--- config.mk ---
export PLATFORM = ihp-sg13g2
export DESIGN_NAME = norm_shift_ctrl
export DESIGN_NICKNAME = d
export VERILOG_FILES = /design/src/rtl/norm_pkg.sv /design/src/rtl/norm_shift_ctrl.sv
export SDC_FILE = /design/constraint.sdc
export NUM_CORES = 1
export LEC_CHECK = 0
export BUFFER_PORTS_ARGS = -buffer_cell sg13g2_buf_2
export CAP_MARGIN = 20
export CORE_ASPECT_RATIO = 1.4
export CORE_MARGIN = 20
export CORE_UTILIZATION = 45
export DETAILED_ROUTE_END_ITERATION = 8
export PLACE_DENSITY = 0.7
export SLEW_MARGIN = 15
export SYNTH_ARGS = -nofsm -noshare
export SYNTH_HDL_FRONTEND = slang
export SYNTH_SLANG_ARGS = --single-unit
--- constraint.sdc ---
create_clock -name clk -period 2.25 [get_ports clk]
set_input_delay 0.1125 -clock clk [delete_from_list [all_inputs] [get_ports clk]]
set_output_delay 0.1125 -clock clk [all_outputs]
set_load 0.005 [all_outputs]
--- src/rtl/norm_pkg.sv ---
// Shared types and helpers for the leading-one normalization controller.
package norm_pkg;

  // Operand width shared with the downstream one-hot left shifter.
  localparam int unsigned DEF_WIDTH = 8;

  // Controller sequencing states.
  typedef enum logic [1:0] {
    IDLE = 2'd0,
    SCAN = 2'd1,
    DONE = 2'd2
  } state_t;

  // Bit index -> one-hot shift control word.
  function automatic logic [DEF_WIDTH-1:0] onehot(input int unsigned idx);
    logic [DEF_WIDTH-1:0] v;
    v = '0;
    for (int unsigned i = 0; i < DEF_WIDTH; i++) begin
      if (i == idx) v[i] = 1'b1;
    end
    return v;
  endfunction

endpackage

--- src/rtl/norm_shift_ctrl.sv ---
// Sequential MSB-first leading-one scanner driving a one-hot left shifter.
module norm_shift_ctrl
  import norm_pkg::*;
#(
  parameter int unsigned WIDTH = DEF_WIDTH,
  parameter int unsigned CW    = $clog2(WIDTH + 1)
) (
  input  logic             clk,
  input  logic             rst_n,
  input  logic             start,
  input  logic [WIDTH-1:0] D_in,
  output logic [WIDTH-1:0] D,
  output logic [WIDTH-1:0] N,
  output logic [CW-1:0]    lzc,
  output logic             zero,
  output logic             busy,
  output logic             done
);

  localparam int unsigned IW = (WIDTH > 1) ? $clog2(WIDTH) : 1;
  localparam logic [IW-1:0] IDX_TOP = IW'(WIDTH - 1);
  localparam logic [CW-1:0] LZC_TOP = CW'(WIDTH - 1);
  localparam logic [CW-1:0] LZC_ALL = CW'(WIDTH);

  state_t           state_q, state_d;
  logic [IW-1:0]    idx_q, idx_d;
  logic [WIDTH-1:0] d_q, d_d;
  logic [WIDTH-1:0] n_q, n_d;
  logic [CW-1:0]    lzc_q, lzc_d;
  logic             zero_q, zero_d;
  logic             busy_q, busy_d;
  logic             done_q, done_d;

  // Next-state and datapath update; results hold until the next accepted start.
  always_comb begin
    state_d = state_q;
    idx_d   = idx_q;
    d_d     = d_q;
    n_d     = n_q;
    lzc_d   = lzc_q;
    zero_d  = zero_q;
    busy_d  = busy_q;
    done_d  = 1'b0;

    unique case (state_q)
      IDLE: begin
        if (start) begin
          d_d     = D_in;
          idx_d   = IDX_TOP;
          n_d     = '0;
          zero_d  = 1'b0;
          lzc_d   = '0;
          busy_d  = 1'b1;
          state_d = SCAN;
        end
      end

      SCAN: begin
        // Requests arriving mid-scan are dropped, not queued.
        if (d_q[idx_q]) begin
          n_d     = WIDTH'(onehot(int'(idx_q)));
          lzc_d   = LZC_TOP - CW'(idx_q);
          busy_d  = 1'b0;
          done_d  = 1'b1;
          state_d = DONE;
        end else if (idx_q == '0) begin
          n_d     = '0;
          zero_d  = 1'b1;
          lzc_d   = LZC_ALL;
          busy_d  = 1'b0;
          done_d  = 1'b1;
          state_d = DONE;
        end else begin
          idx_d = idx_q - IW'(1);
        end
      end

      DONE: begin
        // Back-to-back start is accepted in the result cycle.
        if (start) begin
          d_d     = D_in;
          idx_d   = IDX_TOP;
          n_d     = '0;
          zero_d  = 1'b0;
          lzc_d   = '0;
          busy_d  = 1'b1;
          state_d = SCAN;
        end else begin
          state_d = IDLE;
        end
      end

      default: begin
        state_d = IDLE;
      end
    endcase
  end

  // State and result registers with synchronous active-low reset.
  always_ff @(posedge clk) begin
    if (!rst_n) begin
      state_q <= IDLE;
      idx_q   <= IDX_TOP;
      d_q     <= '0;
      n_q     <= '0;
      lzc_q   <= '0;
      zero_q  <= 1'b0;
      busy_q  <= 1'b0;
      done_q  <= 1'b0;
    end else begin
      state_q <= state_d;
      idx_q   <= idx_d;
      d_q     <= d_d;
      n_q     <= n_d;
      lzc_q   <= lzc_d;
      zero_q  <= zero_d;
      busy_q  <= busy_d;
      done_q  <= done_d;
    end
  end

  assign D    = d_q;
  assign N    = n_q;
  assign lzc  = lzc_q;
  assign zero = zero_q;
  assign busy = busy_q;
  assign done = done_q;

endmodule
* Yosys cells after proc, flatten, opt, wreduce, memory -nomap -nowiden
Index checks and enable logic that the tools add are counted.
Storage, ports and cells: bits in registers 28, output and inout port bits 23, logic and storage cells 72
Cells by class: add/sub/neg operators 2, order comparisons 1, eq/ne operators 15, multiplexer cells 36, reduce and logical (&&, ||, !) cells 10
Operator list (number):
- 8-bit two-way mux | 3
- 1-bit two-way mux | 17
- 8-bit one-hot mux with 2 select lines | 1
- 3-bit == test, first input constant | 4
- 4-bit two-way mux | 3
- 3-bit two-way mux | 3
- 2-bit != test, second input constant | 4
- 4-bit one-hot mux with 2 select lines | 1
- 4-bit AND reduction | 2
- 2-bit by 3-bit == test with 1-bit output, first input constant | 2
- 2-bit two-way mux | 3
- 2-bit one-hot mux with 3 select lines | 1
- 3-bit one-hot mux with 2 select lines | 1
- 2-bit AND reduction | 3
- 3-bit by 4-bit less-than comparator with 1-bit output, second input constant | 1
- 1-bit one-hot mux with 2 select lines | 2
- 3-bit by 3-bit subtractor with 4-bit output, first input constant | 1
- 1-bit binary-select mux with 3-bit select | 1
- 1-bit by 3-bit == test with 1-bit output, first input constant | 1
- 3-bit zero test | 1
- 3-bit != test, second input constant | 1
- 3-bit AND reduction | 1
- 3-bit by 1-bit subtractor with 3-bit output, second input constant | 1
- 2-bit by 1-bit == test with 1-bit output, second input constant | 1
- other kinds (5) | 5

* Logic depth before layout (Yosys ltp)
depth after elaboration 4, depth in mapped cells 7, gate-level depth less buffers 5

* Least setup slack after synthesis
Ideal clock, no wire load.
path kind register to register, start reg idx_q[1], end reg idx_q[1], library setup time 0.140 ns, arrival 0.901 ns, slack 1.210 ns, stages on the path, launching flop included 6, path buffers 0, clock period less this slack 1.040 ns, cells stage by stage dfrbpq_1 > mux2_2 > nor3_2 > nor4_2 > mux2_1 > a221oi_1
On the way: longest elaborated chain between the ends 4
RTL lines:
- start, declared | RTL line norm_shift_ctrl.sv:26 | logic [IW-1:0] idx_q, idx_d;
- start signal, assigned | RTL line norm_shift_ctrl.sv:112 | idx_q <= idx_d;
- 3-bit by 1-bit subtractor with 3-bit output / 1-bit binary-select mux with 3-bit select (equally long branches) | RTL line norm_shift_ctrl.sv:74, norm_shift_ctrl.sv:60
- 3-bit two-way mux / 1-bit two-way mux (equally long branches) | RTL line norm_shift_ctrl.sv:66, norm_shift_ctrl.sv:60
- 3-bit two-way mux / 2-bit != test (equally long branches)
- 3-bit one-hot mux with 2 select lines / 4-bit AND reduction (equally long branches)
Parallel ways exist; a longest one is shown, timed or not. The select of a mux whose other input is x is not followed. A chain may end at the register's enable or synchronous reset.

* Worst setup path after layout
start reg idx_q[0], end reg idx_q[1]
The elaborated chain is that of the path after synthesis.

==> out/results.tsv <==
stage	metric	value	unit
grt	vias in the first global route	1146	
cts	clock latency of the later-clocked register in the worst-skew pair	190	ps
grt	All-Layer GR Usage	5.15	%
setup_path	cell with the largest stage delay on the worst path	sg13g2_nor4_2	
setup_path	startpoint of the worst setup timing path	idx_q[0]	
power_and_ir_drop	total power divided by cell area	317	nW/um^2
timing	Max transition margin	87.4	%
route	wl on Metal2	2.61	mm
cells_and_area	total number of nets in the final design	206	
setup_path	class of the most critical setup path	flop to flop	
timing	final critical-path share of the clock period	61.9	%
timing	Total Negative Setup Slacks	0	ps
yosys	FF+latch count, synth	28	
setup_path	maximum fanout encountered on the critical timing path	8	
cells_and_area	Finished Core Util	58.5	%
timing	total count of max-transition violations in the final report	0	
timing	Final Hold Violating Endpoints	0	
floorplan	inserted tap cell count	0	
route	via/cell ratio	5.47	
yosys	sequential element share of the synthesized area	53.7	%
placement	total placed instance area	3010	um^2
cts	post-CTS setup buffer count	0	
setup_path	stage delay of the slowest cell on the critical path	290	ps
grt	GR Overflow Total	0	
route	number of remaining DRC errors	0	
cts	clock buffer depth	2	
cts	hold-fix buffers at CTS	0	
timing	setup-violating endpoint count in the final report	0	
placement	I/O Buffers	33	
route	drt first-iter violations	56	
yosys	Yosys cell types	29	
power_and_ir_drop	VDD IR max	1.91	mV
timing	Least-Margin Pin Slew	315	ps
timing	worst clock skew on the final layout	2.47	ps
floorplan	Starting Density	48.5	%
yosys	synthesized instance count	127	
setup_path	crit path capture type	flop	
setup_path	critical path data required time	2300	ps
yosys	top flip-flop cell by instance count after synthesis	sg13g2_dfrbpq_1	
grt	global-route wire length before repair	7.19	mm
cts	Reg clk slew, reported paths	50	ps
cells_and_area	ANT cells	0	
cts	CTS Buf Count	5	
min_path	HP Class	input pin to flop	
timing	max-fanout violation count	0	
route	DR pass1 iterations	4	
timing	final setup slack of the worst path	858	ps
timing	setup repair after global routing missed its margin	no	
placement	pre-CTS setup slack	892	ps
floorplan	Vert. Die Dim	129	um
route	post-route ant nets	0	
grt	antenna violations before repair	0	
yosys	mean instance size in the synthesized netlist	20.1	um^2
setup_path	startpoint of the lowest-slack register-to-register path	idx_q[0]	
setup_path	critical path data arrival time	1440	ps
cells_and_area	post-synthesis to final-layout area growth	20.6	%
setup_path	cells along the critical path	buf_1 -> inv_1 -> nor3_2 -> nor4_2 -> mux2_1 -> a221oi_1	
route	final wirelength	4.56	mm
route	routed wirelength normalized by instance count	23.6	um
timing	crit path time final	1390	ps
floorplan	Top-Level Pins	34	
cts	clock tree from TritonCTS	built	
route	total number of vias	1056	
route	detailed-routed wire length on Metal3	1.85	mm
floorplan	die extent in x	104	um
route	routed wire length on Metal4	93	um
grt	largest net degree at the start of global routing	9	
power_and_ir_drop	Leak	149	nW
setup_path	kind of start point of the critical path	flop	
cells_and_area	ratio of cells with drive above 1 in the final layout	25.9	%
setup_path	reg2reg setup slack	860	ps
min_path	startpoint of the worst hold path	rst_n	
floorplan	Die Area	13400	um^2
yosys	cell area after synthesis	2560	um^2
run	maximum capacitance violations	0	
setup_path	worst path bufs/invs	2	
cts	CTS H-tree lvls	2	
floorplan	number of rows in the core area	22	
cts	number of clock sinks	28	
placement	Routability Congestion	0.534	
cts	post-CTS sizing	0	
timing	highest attainable clock frequency	718	MHz
timing	Fin Hold WS	142	ps
floorplan	placeable core area	5270	um^2
outcome	run status	complete, no violations	
cts	Root Buffer Master	sg13g2_buf_4	
yosys	count of warnings emitted by yosys	1	
placement	Final HPWL DP	3.78	mm
cells_and_area	# fillers	301	
cells_and_area	post-route design area	3080	um^2
setup_path	family with the most delay on the worst path	simple AND/OR/NAND/NOR gates	
==> through the flow <==
stage	std cells	total power, mW
detailed placement	188	0.810
global placement	188	0.807
floorplan	154	0.783
finish	193	0.977
global route	193	1.01
CTS	193	0.983
==> state kept, by name (all words and copies together) (netlist names) <==
name / flops
D: 8
N: 8
busy: 1
done: 1
idx_q: 3
lzc: 4
state_q: 2
zero: 1
==> cell usage after synthesis, types with 2 or more instances <==
library cell	instances	area, um^2
sg13g2_nand2_1	4	29.0
sg13g2_nor3_2	4	65.3
sg13g2_mux2_2	3	59.9
sg13g2_and3_1	3	38.1
sg13g2_and2_1	9	81.6
sg13g2_nor4_2	2	43.5
sg13g2_o21ai_1	6	54.4
sg13g2_nor2_1	12	87.1
sg13g2_inv_1	4	21.8
sg13g2_mux2_1	11	200
sg13g2_dfrbpq_1	28	1370
sg13g2_nand4_1	2	21.8
sg13g2_a21o_1	11	140
sg13g2_nor3_1	5	45.4
sg13g2_nand2b_1	5	45.4
sg13g2_buf_1	3	21.8
sg13g2_buf_8	3	70.8
==> worst paths after layout <==
path                    to  depth (start not counted)
setup / recovery  idx_q[1]                          6
hold / removal        busy                          3
setup reg to reg  idx_q[1]                          6
hold reg to reg       zero                          2
==> area by class of cell <==
class,count,area [um^2],share of cell area [%]
Clock buffer,5,72.6,2.35
Inverter,5,29.0,0.942
Sequential cell,28,1370,44.5
Tie cell,28,203,6.59
Multi-Input combinational cell,87,1060,34.3
Timing Repair Buffer,40,350,11.4
==> cell usage in the layout (no fill, tap or decap) <==
cell,netlist,layout
sg13g2_mux4_1,1,1
sg13g2_and4_1,1,1
sg13g2_nor3_2,4,4
sg13g2_a221oi_1,1,1
sg13g2_nand4_1,2,2
sg13g2_nor2b_2,1,1
sg13g2_o21ai_1,6,6
sg13g2_dfrbpq_1,28,28
sg13g2_nor2_2,1,1
sg13g2_nor2b_1,1,1
sg13g2_mux2_2,3,3
sg13g2_nor4_2,2,2
sg13g2_inv_2,1,1
sg13g2_mux2_1,11,11
sg13g2_buf_2,0,33
sg13g2_a21o_1,11,11
sg13g2_and3_1,3,3
sg13g2_or4_1,1,1
sg13g2_nand2b_1,5,5
sg13g2_a21oi_1,1,1
sg13g2_nand2_1,4,4
sg13g2_and2_1,9,9
sg13g2_tiehi,1,28
sg13g2_inv_1,4,4
sg13g2_nand3_1,1,1
sg13g2_buf_1,3,7
sg13g2_buf_4,0,5
sg13g2_nor3_1,5,5
sg13g2_nor2_1,12,12
sg13g2_or3_1,1,1
==> routing by layer <==
layer   GRT usage, %  part of all wire [%]  vias to the layer above
Metal2          14.8                    57                      469
Metal1             -                     -                      573
Metal3          7.00                    41                       14
Metal5             0                     0                        -
Metal4             0                   2.0                        0
==> logic make-up (layout without fill, tap and decap cells) <==
kind of cell           count (synthesis)  count (layout)  synth area share [%]
AND/OR/NAND/NOR                       53              53                  21.1
flip-flops                            28              28                  53.7
AO/OA/AOI/OAI                         19              19                  8.52
multiplexers                          15              15                  11.6
buffers and inverters                 11              50                  4.76
other                                  1              28                 0.284
==> where the power goes <==
group	switching [mW]	internal [mW]
logic	0.0522	0.0498
registers	0.0111	0.689
clock network	0.0927	0.0820
total	0.156	0.821
==> tightest hold or removal path, delay by kind of cell <==
kind | cells | cell delay [ps]
buf+inv | 1 | 100
simple gates | 1 | 30
compound gates | 1 | 60
(Power assumes the default switching activity.)
